File: src/rtl/cpu_defs_pkg.sv
// Shared MIPS core definitions: exception codes, reset/handler vectors and
// the stage-register operation encoding used by the pipeline registers.
package cpu_defs;

  localparam logic [4:0]  EXC_NONE = 5'd0;
  localparam logic [4:0]  EXC_INT  = 5'd0;
  localparam logic [4:0]  EXC_ADEL = 5'd4;
  localparam logic [4:0]  EXC_ADES = 5'd5;
  localparam logic [4:0]  EXC_RI   = 5'd10;
  localparam logic [4:0]  EXC_OV   = 5'd12;

  localparam logic [31:0] RESET_PC_DEF   = 32'h0000_3000;
  localparam logic [31:0] HANDLER_PC_DEF = 32'h0000_4180;
  localparam logic [31:0] NOP            = 32'd0;

  typedef enum logic [1:0] {
    OP_HOLD   = 2'd0,
    OP_ADV    = 2'd1,
    OP_BUBBLE = 2'd2,
    OP_FLUSH  = 2'd3
  } stage_op_e;

  typedef struct packed {
    logic        valid;
    logic [31:0] pc;
    logic [31:0] instr;
    logic        bd;
    logic [4:0]  exccode;
  } slot_t;

  // The earliest stage's exception wins over one found locally.
  function automatic logic [4:0] merge_exc(input logic [4:0] carried,
                                           input logic [4:0] local_code);
    logic [4:0] merged;
    if (carried != EXC_NONE) begin
      merged = carried;
    end else begin
      merged = local_code;
    end
    return merged;
  endfunction

endpackage

File: src/rtl/pipe_stage_reg_hold_counter.sv
// Saturating count of consecutive hold cycles with a combinational hang flag
// derived directly from the registered count.
module hold_counter
  import cpu_defs::*;
#(
  parameter int CNT_W      = 8,
  parameter int HANG_LIMIT = 200
) (
  input  logic             clk,
  input  logic             reset,
  input  logic             clr_i,
  output logic [CNT_W-1:0] cnt_o,
  output logic             hang_o
);

  logic [CNT_W-1:0] cnt_q;
  logic [CNT_W-1:0] cnt_d;

  // Next count: clear on any non-hold cycle, otherwise increment up to all-ones.
  always_comb begin
    cnt_d = cnt_q;
    if (clr_i) begin
      cnt_d = {CNT_W{1'b0}};
    end else if (cnt_q == {CNT_W{1'b1}}) begin
      cnt_d = cnt_q;
    end else begin
      cnt_d = cnt_q + {{(CNT_W-1){1'b0}}, 1'b1};
    end
  end

  // Count register with synchronous reset.
  always_ff @(posedge clk) begin
    if (reset) begin
      cnt_q <= {CNT_W{1'b0}};
    end else begin
      cnt_q <= cnt_d;
    end
  end

  assign cnt_o  = cnt_q;
  assign hang_o = (cnt_q >= CNT_W'(HANG_LIMIT));

endmodule

File: src/rtl/pipe_stage_reg.sv
// Generic inter-stage pipeline register for the 5-stage MIPS core with
// bubble insertion, exception-code merging, flush-to-handler and hang detection.
module pipe_stage_reg
  import cpu_defs::*;
#(
  parameter int          PAYLOAD_W   = 32,
  parameter logic [31:0] RESET_PC    = RESET_PC_DEF,
  parameter logic [31:0] HANDLER_PC  = HANDLER_PC_DEF,
  parameter bit          KILL_ON_EXC = 1'b1,
  parameter int          CNT_W       = 8,
  parameter int          HANG_LIMIT  = 200
) (
  input  logic                 clk,
  input  logic                 reset,
  input  logic                 req,
  input  logic                 bubble,
  input  logic                 en,
  input  logic                 in_valid,
  input  logic [31:0]          in_pc,
  input  logic [31:0]          in_instr,
  input  logic                 in_bd,
  input  logic [4:0]           in_exccode,
  input  logic [4:0]           local_exc,
  input  logic [PAYLOAD_W-1:0] in_payload,
  output logic                 out_valid,
  output logic [31:0]          out_pc,
  output logic [31:0]          out_instr,
  output logic                 out_bd,
  output logic [4:0]           out_exccode,
  output logic [PAYLOAD_W-1:0] out_payload,
  output logic [CNT_W-1:0]     hold_cnt,
  output logic                 hang
);

  stage_op_e            op_s;
  logic [4:0]           merged_s;
  logic                 kill_s;
  slot_t                slot_q;
  slot_t                slot_d;
  logic [PAYLOAD_W-1:0] payload_q;
  logic [PAYLOAD_W-1:0] payload_d;

  // Resolve the cycle's operation: req > bubble > en > hold.
  always_comb begin
    op_s = OP_HOLD;
    if (req) begin
      op_s = OP_FLUSH;
    end else if (bubble) begin
      op_s = OP_BUBBLE;
    end else if (en) begin
      op_s = OP_ADV;
    end else begin
      op_s = OP_HOLD;
    end
  end

  assign merged_s = merge_exc(in_exccode, local_exc);
  assign kill_s   = KILL_ON_EXC && (merged_s != EXC_NONE);

  // Next slot contents; a bubble keeps pc/bd so EPC and BD stay right for an interrupt.
  always_comb begin
    slot_d    = slot_q;
    payload_d = payload_q;
    case (op_s)
      OP_FLUSH: begin
        slot_d    = '{valid: 1'b0, pc: HANDLER_PC, instr: NOP, bd: 1'b0, exccode: EXC_NONE};
        payload_d = {PAYLOAD_W{1'b0}};
      end
      OP_BUBBLE: begin
        slot_d    = '{valid: 1'b0, pc: in_pc, instr: NOP, bd: in_bd, exccode: EXC_NONE};
        payload_d = {PAYLOAD_W{1'b0}};
      end
      OP_ADV: begin
        slot_d.valid   = in_valid;
        slot_d.pc      = in_pc;
        slot_d.bd      = in_bd;
        slot_d.exccode = merged_s;
        if (kill_s) begin
          slot_d.instr = NOP;
          payload_d    = {PAYLOAD_W{1'b0}};
        end else begin
          slot_d.instr = in_instr;
          payload_d    = in_payload;
        end
      end
      OP_HOLD: begin
        slot_d    = slot_q;
        payload_d = payload_q;
      end
      default: begin
        slot_d    = slot_q;
        payload_d = payload_q;
      end
    endcase
  end

  // Datapath registers with synchronous reset.
  always_ff @(posedge clk) begin
    if (reset) begin
      slot_q    <= '{valid: 1'b0, pc: RESET_PC, instr: NOP, bd: 1'b0, exccode: EXC_NONE};
      payload_q <= {PAYLOAD_W{1'b0}};
    end else begin
      slot_q    <= slot_d;
      payload_q <= payload_d;
    end
  end

  hold_counter #(
    .CNT_W      (CNT_W),
    .HANG_LIMIT (HANG_LIMIT)
  ) u_hold_counter (
    .clk    (clk),
    .reset  (reset),
    .clr_i  (op_s != OP_HOLD),
    .cnt_o  (hold_cnt),
    .hang_o (hang)
  );

  assign out_valid   = slot_q.valid;
  assign out_pc      = slot_q.pc;
  assign out_instr   = slot_q.instr;
  assign out_bd      = slot_q.bd;
  assign out_exccode = slot_q.exccode;
  assign out_payload = payload_q;

endmodule

File: config.mk
export PLATFORM = asap7
export DESIGN_NAME = pipe_stage_reg
export DESIGN_NICKNAME = d
export VERILOG_FILES = /design/src/rtl/cpu_defs_pkg.sv /design/src/rtl/pipe_stage_reg_hold_counter.sv /design/src/rtl/pipe_stage_reg.sv
export SDC_FILE = /design/constraint.sdc
export NUM_CORES = 1
export LEC_CHECK = 0
export BUFFER_PORTS_ARGS = -buffer_cell BUFx2_ASAP7_75t_R
export CAP_MARGIN = 20
export CORE_ASPECT_RATIO = 2
export CORE_MARGIN = 1.5
export CORE_UTILIZATION = 34
export CORNER = BC
export CTS_BUF_LIST = BUFx4_ASAP7_75t_R BUFx8_ASAP7_75t_R BUFx16f_ASAP7_75t_R
export DETAILED_ROUTE_END_ITERATION = 8
export PLACE_DENSITY_LB_ADDON = 0.3
export SLEW_MARGIN = 20
export SYNTH_ARGS = -nofsm -noshare
export SYNTH_HDL_FRONTEND = slang
export SYNTH_HIERARCHICAL = 1
export SYNTH_MINIMUM_KEEP_SIZE = 0
export SYNTH_SLANG_ARGS = --single-unit
File: constraint.sdc
# times in ps, capacitances in fF
create_clock -name clk -period 170 [get_ports clk]
set_input_delay 8.5 -clock clk [delete_from_list [all_inputs] [get_ports clk]]
set_output_delay 8.5 -clock clk [all_outputs]
set_load 2 [all_outputs]
==> impl_summary.log, run 1 <==
[metrics] Setup crit end kind: output port
[metrics] non-filler cells, final: 1287
[metrics] crit path kind: flip-flop to output port
[metrics] total power draw: 2.03 mW
[metrics] post-synthesis sequential area ratio: 0.404
[metrics] ratio of cells with drive above 1 in the final layout: 0.559
[metrics] TritonCTS clock tree: built
[metrics] commonest non-fill, non-tap cells in the layout: 437 x BUFx2, 184 x INVx1, 109 x DFFHQNx1, 68 x OR4x1
[metrics] cells after synthesis: 693
[metrics] Critical Path, Cell by Cell: AND3x1 > OR3x1 > INVx1 > BUFx2
[metrics] slew at the pin closest to its max-slew limit: 73.7 ps
[metrics] total standard cell area after synthesis: 80.1 um2
[metrics] final routed DRC violation total: 0
[metrics] share of total power in the clock network: 0.339
[metrics] residual overflow from global routing: 0
[metrics] combined area of the multi-input logic cells: 34.2 um2
[metrics] number of flip-flops and latches in the synthesized netlist: 111
[metrics] Via density: 5.62
[metrics] effective utilization at floorplan: 0.348
[metrics] P_int: 1.54 mW
[metrics] largest buffer count on any clock path: 2
[metrics] horizontal extent of the die: 13.9 um
[metrics] clock buffers created by TritonCTS: 9
[metrics] first-pass iteration count of the detailed router: 4
[metrics] buffer type at the clock tree root: BUFx8
[metrics] Final Max Tran Viols: 0
[metrics] TritonCTS sink count: 111
[metrics] fraction of power spent switching nets: 0.240
[metrics] worst path buffer plus inverter count: 2
[metrics] Detail Route Antenna Nets: 0
[metrics] achievable frequency: 6200 MHz
[metrics] footprint of the flip-flops and latches: 32.4 um2
[metrics] net count of the mapped netlist: 806
[metrics] power share of the sequential group: 0.495
[metrics] post-route core utilization: 0.509
[metrics] fill cell instance count of the final layout: 1203
[metrics] Total Wirelength: 2300 um
[metrics] P_leak: 75.6 nW
[metrics] Combinational Power Share: 0.166
[metrics] largest stage delay on the critical path: 51 ps
[metrics] final weighted congestion of routability-driven global placement: 0.542
[metrics] CTS clk-pin slew, worst paths: 15 ps
[metrics] clock latency of the later-clocked register in the worst-skew pair: 44 ps
[metrics] final clock skew: 3.51 ps
[metrics] most common library cell in the layout ignoring fill and taps: BUFx2
[metrics] number of nets in the final layout: 1238
[metrics] power density cells: 17300 nW/um2
[metrics] global-route wire length before repair: 3580 um
[metrics] vias in the first global route: 7184
[metrics] Max-cap violations: 0
[metrics] number of placed instances with taps included: 1054
[metrics] HP Class: input port to flip-flop
[metrics] GR Util All Layers: 0.0803
[metrics] setup repair after global routing missed its margin: no
[metrics] final hold violation count: 0
[metrics] height of the die: 24.7 um
[metrics] synthesized area per cell: 0.116 um2
[metrics] average detailed-routed wire length per instance: 1.79 um
[metrics] CP Data Arrival Time: 153 ps
[metrics] detailed placement HPWL: 1650 um
[metrics] largest fanout on the critical path: 6
[metrics] area of the core region: 230 um2
[metrics] number of input and output port buffers inserted: 224
[metrics] Die Area: 342 um2
[metrics] share of the clock period used by the worst path after layout: 0.949
[metrics] Crit-path slowest cell: DFFHQNx2
[metrics] Netlist cell types: 26
[metrics] number of cell rows: 79
[metrics] count of antenna diodes in the layout: 0
[metrics] Detailed Route Iter0 Violations: 104
[metrics] slack of the worst reg-to-reg path: 23 ps
[metrics] maximum vdd ir drop: 0.00786 V
[metrics] headroom to the max-slew limit: 0.770
[metrics] final-report setup violation count: 0
[metrics] H-tree depth: 3
[metrics] top-level port count: 225
[metrics] total negative slack for setup checks: 0 ps
[metrics] layout-stage area growth over the synthesis result: 46.5%
[metrics] final critical delay including setup and external delays: 161 ps
[metrics] run status: completed
[metrics] critical path launch point type: flip-flop
[metrics] pin count of the biggest net entering global routing: 36
[metrics] reported net switching power: 0.487 mW
[metrics] routed via count: 7228
[metrics] number of warnings printed during yosys synthesis: 33
[metrics] required time worst endpoint: 162 ps
[metrics] critical path's top delay family: flip-flops
## Yosys cell counts, drive strengths merged
master | instances | area (um2)
NOR2 | 10 | 0.875
AO21 | 6 | 0.539
DFFHQN | 111 | 32.4
OA21 | 31 | 3.16
OR5 | 4 | 0.467
AOI21 | 4 | 0.467
NOR3 | 1 | 0.160
OR4 | 69 | 7.06
OA211 | 8 | 0.933
OR3 | 11 | 0.991
BUF | 52 | 5.32
INV | 186 | 8.16
AND2 | 30 | 2.62
AND3 | 33 | 2.89
OR2 | 66 | 5.77
NAND2 | 3 | 0.262
AOI211 | 2 | 0.350
OAI21 | 66 | 7.70
## power by group through the flow
stage               Clock (mW)  Sequential [mW]  Combinational [mW]
floorplan                    0             1.04               0.134
global placement             0             1.04               0.232
detailed placement           0             1.04               0.232
CTS                      0.703             1.01               0.336
global route             0.731             1.00               0.353
finish                   0.688             1.00               0.338
## stage by stage
stage / worst slack, ps / hold WS (ps) / cell area (um2)
2_1_floorplan: 26.2 / 12.3 / 80.1
3_5_place_dp: 17.9 / 29.2 / 99.0
6_report: 8.71 / 2.46 / 117
3_3_place_gp: 19.2 / 28.9 / 99.0
5_1_grt: 1.81 / 1.14 / 117
4_1_cts: 0.894 / 0.228 / 117
## worst min-delay path: cells and delay by family
kind            cells  cell delay (ps)
compound gates      1                7
simple gates        1               17
buf+inv             1               23
## final timing paths
check	start	end	cells after the start
worst max register to register	u_hold_counter/cnt_o[2]	u_hold_counter/cnt_o[4]	3
worst max-delay path	u_hold_counter/cnt_o[4]	hang	4
worst min-delay path	local_exc[1]	out_payload[14]	3
worst min register to register	out_instr[19]	out_instr[19]	2
## cells by family (layout without fill, tap and decap cells)
logic type             after synthesis  after routing  synth area share
DFF                                111            111             0.404
buffers and inverters              238            674             0.168
and+or+nand+nor                    227            227             0.263
AOI/OAI and AO/OA                  117            117             0.164
## routing by layer
layer,track usage,vias to the layer above,wire length [um]
M7,0,-,0
M6,0,0,0
M5,0.0353,0,130
M4,0.0334,104,226
M3,0.169,424,1120
M2,0.154,3671,819
M1,-,3029,-
## sequential cells by signal, summed over array words and instances (netlist names)
register,cells
out_payload,32
out_valid,1
out_pc,32
out_instr,32
u_hold_counter/cnt_o,8
out_exccode,5
out_bd,1
## cell type report
| cell class | instances | share of cell area |
|---|---|---|
| timing repair buffer | 473 | 0.303 |
| multi-input combinational | 344 | 0.292 |
| sequential | 111 | 0.276 |
| inverter | 186 | 0.0696 |
| tap | 158 | 0.0393 |
| clock buffer | 13 | 0.0194 |
| clock inverter | 2 | 0.00124 |
## what timing repair did
| item | CTS | global route |
|---|---|---|
| setup endpoints to repair | 1 | 1 |
| cloned | 0 | 0 |
| pin swaps | 0 | 0 |
| setup buffers | 0 | 5 |
| endpoints found under the hold margin | 105 | 0 |
| resized for setup | 1 | 1 |
| hold buffers | 213 | 0 |
Power figures use the tool's default switching activity.
==> run 2: changes to the inputs <==
SYNTH_HIERARCHICAL = unset   (was 1)
SYNTH_MINIMUM_KEEP_SIZE = unset   (was 0)
==> impl_summary.log, run 2 <==
[metrics] run status: completed
[metrics] number of cell rows: 68
[metrics] final critical delay including setup and external delays: 168 ps
[metrics] M3 Routed Length: 1070 um
[metrics] instance area at placement: 80.2 um2
[metrics] pin count of the biggest net entering global routing: 35
[metrics] number of nets in the final layout: 1080
[metrics] clock latency of the later-clocked register in the worst-skew pair: 52 ps
[metrics] TritonCTS sink count: 111
[metrics] vias in the first global route: 5716
[metrics] total power draw: 1.82 mW
[metrics] critical path's top delay family: flip-flops
[metrics] ratio of cells with drive above 1 in the final layout: 0.678
[metrics] post-synthesis sequential area ratio: 0.544
[metrics] total standard cell area after synthesis: 59.5 um2
[metrics] power share of the sequential group: 0.549
[metrics] CP Data Arrival Time: 160 ps
[metrics] count of antenna diodes in the layout: 0
[metrics] fraction of the mapped netlist area in simple logic gates: 0.0655
[metrics] total negative slack for setup checks: 0 ps
[metrics] GR Util All Layers: 0.0831
[metrics] clock buffers created by TritonCTS: 9
[metrics] Final Max Tran Viols: 0
[metrics] first-pass iteration count of the detailed router: 4
[metrics] Detailed Route Iter0 Violations: 94
[metrics] reported net switching power: 0.447 mW
[metrics] CTS clk-pin slew, worst paths: 24 ps
[metrics] required time worst endpoint: 162 ps
[metrics] detailed placement HPWL: 1410 um
[metrics] fraction of power spent switching nets: 0.246
[metrics] top-level port count: 225
[metrics] most frequent cells after synthesis: 126 x INVx1, 111 x DFFHQNx1, 60 x AO32x2
[metrics] Combinational Power Share: 0.163
[metrics] Critical Path, Cell by Cell: BUFx3 > AND3x1 > OR2x2 > INVx1 > BUFx3
[metrics] horizontal extent of the die: 12.4 um
[metrics] average detailed-routed wire length per instance: 1.83 um
[metrics] number of flip-flops and latches in the synthesized netlist: 111
[metrics] commonest non-fill, non-tap cells in the layout: 526 x BUFx2, 125 x INVx1, 111 x DFFHQNx1, 60 x AO32x2, 33 x AO32x1
[metrics] Die Area: 268 um2
[metrics] Via density: 5.78
[metrics] Netlist cell types: 23
[metrics] power density cells: 17500 nW/um2
[metrics] cell type with the highest aggregate area in the netlist: DFFHQNx1
[metrics] area of the core region: 171 um2
[metrics] Total Wirelength: 2030 um
[metrics] amount of wire on M4 after detailed routing: 214 um
[metrics] final-report setup violation count: 0
[metrics] Detail Route Antenna Nets: 0
[metrics] share of the synthesized netlist area taken by xor and xnor gates: 0.00539
[metrics] P_int: 1.37 mW
[metrics] adder-cell share of the synthesized area: 0
[metrics] headroom to the max-slew limit: 0.828
[metrics] Max-cap violations: 0
[metrics] most common library cell in the layout ignoring fill and taps: BUFx2
[metrics] post-route standard cell area excluding fillers: 104 um2
[metrics] non-filler cells, final: 1108
[metrics] net count of the mapped netlist: 542
[metrics] worst setup slack after placement: 1.09 ps
[metrics] worst path buffer plus inverter count: 3
[metrics] number of warnings printed during yosys synthesis: 1
[metrics] Setup crit end kind: output port
[metrics] final clock skew: 3.78 ps
[metrics] most prevalent standard cell on the critical path: BUFx3
[metrics] crit path kind: flip-flop to output port
[metrics] post-route core utilization: 0.610
[metrics] setup repair after global routing missed its margin: yes
[metrics] number of placed instances with taps included: 788
[metrics] critical path launch point type: flip-flop
[metrics] effective utilization at floorplan: 0.349
[metrics] post-synth top area share: 0.544
[metrics] routed via count: 6408
[metrics] final weighted congestion of routability-driven global placement: 0.540
[metrics] buffer type at the clock tree root: BUFx4
[metrics] share of the clock period used by the worst path after layout: 0.991
[metrics] top flip-flop cell by instance count after synthesis: DFFHQNx1
[metrics] Routed M2 length: 610 um
[metrics] largest stage delay on the critical path: 42 ps
[metrics] cells after synthesis: 429
[metrics] final hold violation count: 0
[metrics] area fraction in compound gates after synthesis: 0.244
[metrics] P_leak: 66.3 nW
[metrics] share of total power in the clock network: 0.288
[metrics] synthesized area per cell: 0.139 um2
[metrics] height of the die: 21.7 um
[metrics] Crit-path slowest cell: DFFHQNx1
[metrics] largest fanout on the critical path: 3
[metrics] H-tree depth: 3
[metrics] HP Class: input port to flip-flop
[metrics] setup slack after layout: 1.50 ps
[metrics] final routed DRC violation total: 0
[metrics] number of input and output port buffers inserted: 224
[metrics] Synth area leaders: DFFHQNx1 54%, AO32x2 13%, INVx1 9.3%
[metrics] combinational family with the most area after synthesis: compound AO/OA/AOI/OAI gates
[metrics] TritonCTS clock tree: built
[metrics] proportion of register bits with asynchronous set or reset after synthesis: 0
[metrics] largest buffer count on any clock path: 2
[metrics] achievable frequency: 5930 MHz
[metrics] worst hold margin: 2.41 ps
[metrics] layout-stage area growth over the synthesis result: 75.0%
[metrics] global-route wire length before repair: 2840 um
[metrics] residual overflow from global routing: 0
[metrics] maximum vdd ir drop: 0.00661 V
[metrics] most instantiated library cell after synthesis: INVx1
[metrics] slew at the pin closest to its max-slew limit: 55.1 ps
==> run 2: worst register-to-register path: stages, from the launching register on <==
cell and delay, ps:
DFFHQNx1 41, BUFx3 16, OR4x1 32, OR3x1 31, NAND2x1 11, AND3x1 18
==> run 2: final timing paths <==
path | start | end | slack [ps] | depth (start not counted)
setup / recovery | u_hold_counter.cnt_o[3] | hang | 2 | 5
setup reg to reg | u_hold_counter.cnt_o[3] | u_hold_counter.cnt_o[6] | 13 | 5
hold reg to reg | out_exccode[4] | out_exccode[4] | 46 | 2
hold / removal | in_valid | out_valid | 2 | 5
==> run 2: power by group through the flow <==
stage	sequential, mW	combinational [mW]	clock (mW)
final	1.00	0.297	0.523
after global routing	1.00	0.310	0.556
after CTS	1.00	0.244	0.531
after detailed placement	1.04	0.177	0
after global placement	1.04	0.175	0
after floorplan	1.04	0.0810	0
==> run 2: timing repair <==
| action | in CTS | in global routing |
|---|---|---|
| setup buffers | 2 | 2 |
| hold buffers | 162 | 141 |
| hold endpoints to repair | 105 | 51 |
| setup endpoints to repair | 1 | 1 |
| resized for setup | 1 | 0 |
| pin swaps | 0 | 0 |
==> run 2: cells by family (layout without fill, tap and decap cells) <==
group,after synthesis,count (layout)
compound gates,116,116
xor+xnor,2,2
buf+inv,157,700
flops,111,111
simple gates,43,43
==> run 2: metal layers <==
metal	part of all wire	global-route usage	vias up
M1	-	-	2552
M2	0.30	0.137	3257
M3	0.53	0.183	466
M4	0.11	0.0385	133
M5	0.065	0.0441	0
M6	0	0	0
M7	0	0	-
==> run 2: area by class of cell <==
cell class / instances / area, um2
multi-input cells: 161 / 18.7
repair buffers: 558 / 41.8
clock buffers: 11 / 1.27
well taps: 136 / 3.97
clock inverters: 5 / 0.379
fillers: 805 / 66.5
flip-flops and latches: 111 / 32.4
inverters: 126 / 5.53
==> run 3: changes to the inputs <==
CORE_UTILIZATION = 37   (was 34)
==> impl_summary.log, run 3 (same netlist as run 2, synthesis figures left out) <==
[metrics] final routed DRC violation total: 0
[metrics] count of antenna diodes in the layout: 0
[metrics] HP Class: input port to flip-flop
[metrics] average detailed-routed wire length per instance: 1.86 um
[metrics] commonest non-fill, non-tap cells in the layout: 526 x BUFx2, 124 x INVx1, 110 x DFFHQNx1, 60 x AO32x2, 33 x AO32x1
[metrics] footprint of the flip-flops and latches: 32.4 um2
[metrics] H-tree depth: 3
[metrics] Detailed Route Iter0 Violations: 146
[metrics] pin count of the biggest net entering global routing: 71
[metrics] required time worst endpoint: 212 ps
[metrics] number of input and output port buffers inserted: 224
[metrics] TritonCTS clock tree: built
[metrics] buffer type at the clock tree root: BUFx4
[metrics] setup repair after global routing missed its margin: yes
[metrics] first-pass iteration count of the detailed router: 3
[metrics] effective utilization at floorplan: 0.380
[metrics] final weighted congestion of routability-driven global placement: 0.569
[metrics] number of placed instances with taps included: 772
[metrics] run status: completed
[metrics] height of the die: 20.9 um
[metrics] ratio of cells with drive above 1 in the final layout: 0.676
[metrics] top-level port count: 225
[metrics] share of the clock period used by the worst path after layout: 0.969
[metrics] Final Max Tran Viols: 0
[metrics] horizontal extent of the die: 12.0 um
[metrics] clock buffers created by TritonCTS: 9
[metrics] residual overflow from global routing: 0
[metrics] non-filler cells, final: 1090
[metrics] maximum vdd ir drop: 0.00613 V
[metrics] number of cell rows: 65
[metrics] combined area of the multi-input logic cells: 18.7 um2
[metrics] post-route standard cell area excluding fillers: 102 um2
[metrics] CP Data Arrival Time: 207 ps
[metrics] total power draw: 1.75 mW
[metrics] CTS clk-pin slew, worst paths: 22 ps
[metrics] final-report setup violation count: 0
[metrics] clock latency of the later-clocked register in the worst-skew pair: 49 ps
[metrics] crit path kind: flip-flop to flip-flop
[metrics] TritonCTS sink count: 111
[metrics] slew at the pin closest to its max-slew limit: 84.1 ps
[metrics] final hold violation count: 0
[metrics] GR Util All Layers: 0.0872
[metrics] total negative slack for setup checks: 0 ps
[metrics] Die Area: 250 um2
[metrics] routed via count: 6407
[metrics] Total Wirelength: 2020 um
[metrics] detailed placement HPWL: 1340 um
[metrics] headroom to the max-slew limit: 0.737
[metrics] fill cell instance count of the final layout: 785
[metrics] layout-stage area growth over the synthesis result: 72.3%
[metrics] final clock skew: 2.59 ps
[metrics] Detail Route Antenna Nets: 0
[metrics] Max-cap violations: 0
[metrics] instance area at placement: 78.8 um2
[metrics] area of the core region: 156 um2
[metrics] largest buffer count on any clock path: 2
[metrics] slack of the worst reg-to-reg path: 5 ps
[metrics] final critical delay including setup and external delays: 165 ps
[metrics] most common library cell in the layout ignoring fill and taps: BUFx2
[metrics] Via density: 5.88
[metrics] number of nets in the final layout: 1072
[metrics] critical path launch point type: flip-flop
[metrics] largest fanout on the critical path: 4
[metrics] achievable frequency: 6070 MHz
[metrics] global-route wire length before repair: 2720 um
[metrics] vias in the first global route: 5631
[metrics] P_leak: 65.1 nW
[metrics] Setup crit end kind: flip-flop
[metrics] power density cells: 17100 nW/um2
[run 3: cell types whose count changed in the layout (fill, tap and decap cells not counted), sizes merged]
cell	change
BUF	-9
INV	-3
[run 3: area by class of cell]
| class | count | area share |
|---|---|---|
| timing repair buffer | 550 | 0.398 |
| sequential | 111 | 0.316 |
| multi-input combinational | 161 | 0.183 |
| inverter | 126 | 0.0541 |
| tap | 130 | 0.0370 |
| clock buffer | 10 | 0.0107 |
| clock inverter | 2 | 0.00128 |
[run 3: power by group]
group	switching, mW	internal, mW	leakage [nW]	total (mW)
clock	0.300	0.159	0.919	0.459
sequential	0.00573	0.994	18.2	1.00
combinational	0.114	0.176	46.0	0.290
total	0.420	1.33	65.1	1.75
[run 3: stage by stage]
stage / hold slack (ps) / setup WS (ps) / util
after global routing: 1.83 / -2.99 / 0.655
after floorplan: 11.1 / 14.2 / -
after CTS: -30.6 / 0.276 / 0.587
after global placement: 23.0 / 8.38 / 0.504
final: 4.70 / 5.27 / 0.655
after detailed placement: 23.0 / 6.06 / 0.504
[run 3: repair_timing]
item                       CTS  global route
setup endpoints to repair    1             1
hold endpoints to repair   105            52
setup buffers                2             3
pin swaps                    0             0
resized for setup            1             2
hold buffers               159           144
[run 3: path summary, 6_finish.rpt]
path	cells after the start	start	endpoint
worst max register to register	5	u_hold_counter.cnt_o[3]	u_hold_counter.cnt_o[7]
worst max-delay path	5	u_hold_counter.cnt_o[3]	u_hold_counter.cnt_o[7]
worst min-delay path	5	in_pc[15]	out_pc[15]
worst min register to register	2	out_exccode[4]	out_exccode[4]
[run 3: metal layers]
layer  vias up  GRT usage  wire, um
M3         448      0.196      1110
M6           0          0         0
M7           -          0         0
M5           4     0.0496       152
M4         145     0.0312       179
M2        3278      0.145       584
M1        2532          -         -
[run 3: worst max-delay path, cell delays in order, from the launching register on]
cell      delay, ps
DFFHQNx1         48
BUFx3            18
OR4x1            31
OR3x1            31
OA21x2           22
NOR2x1            7
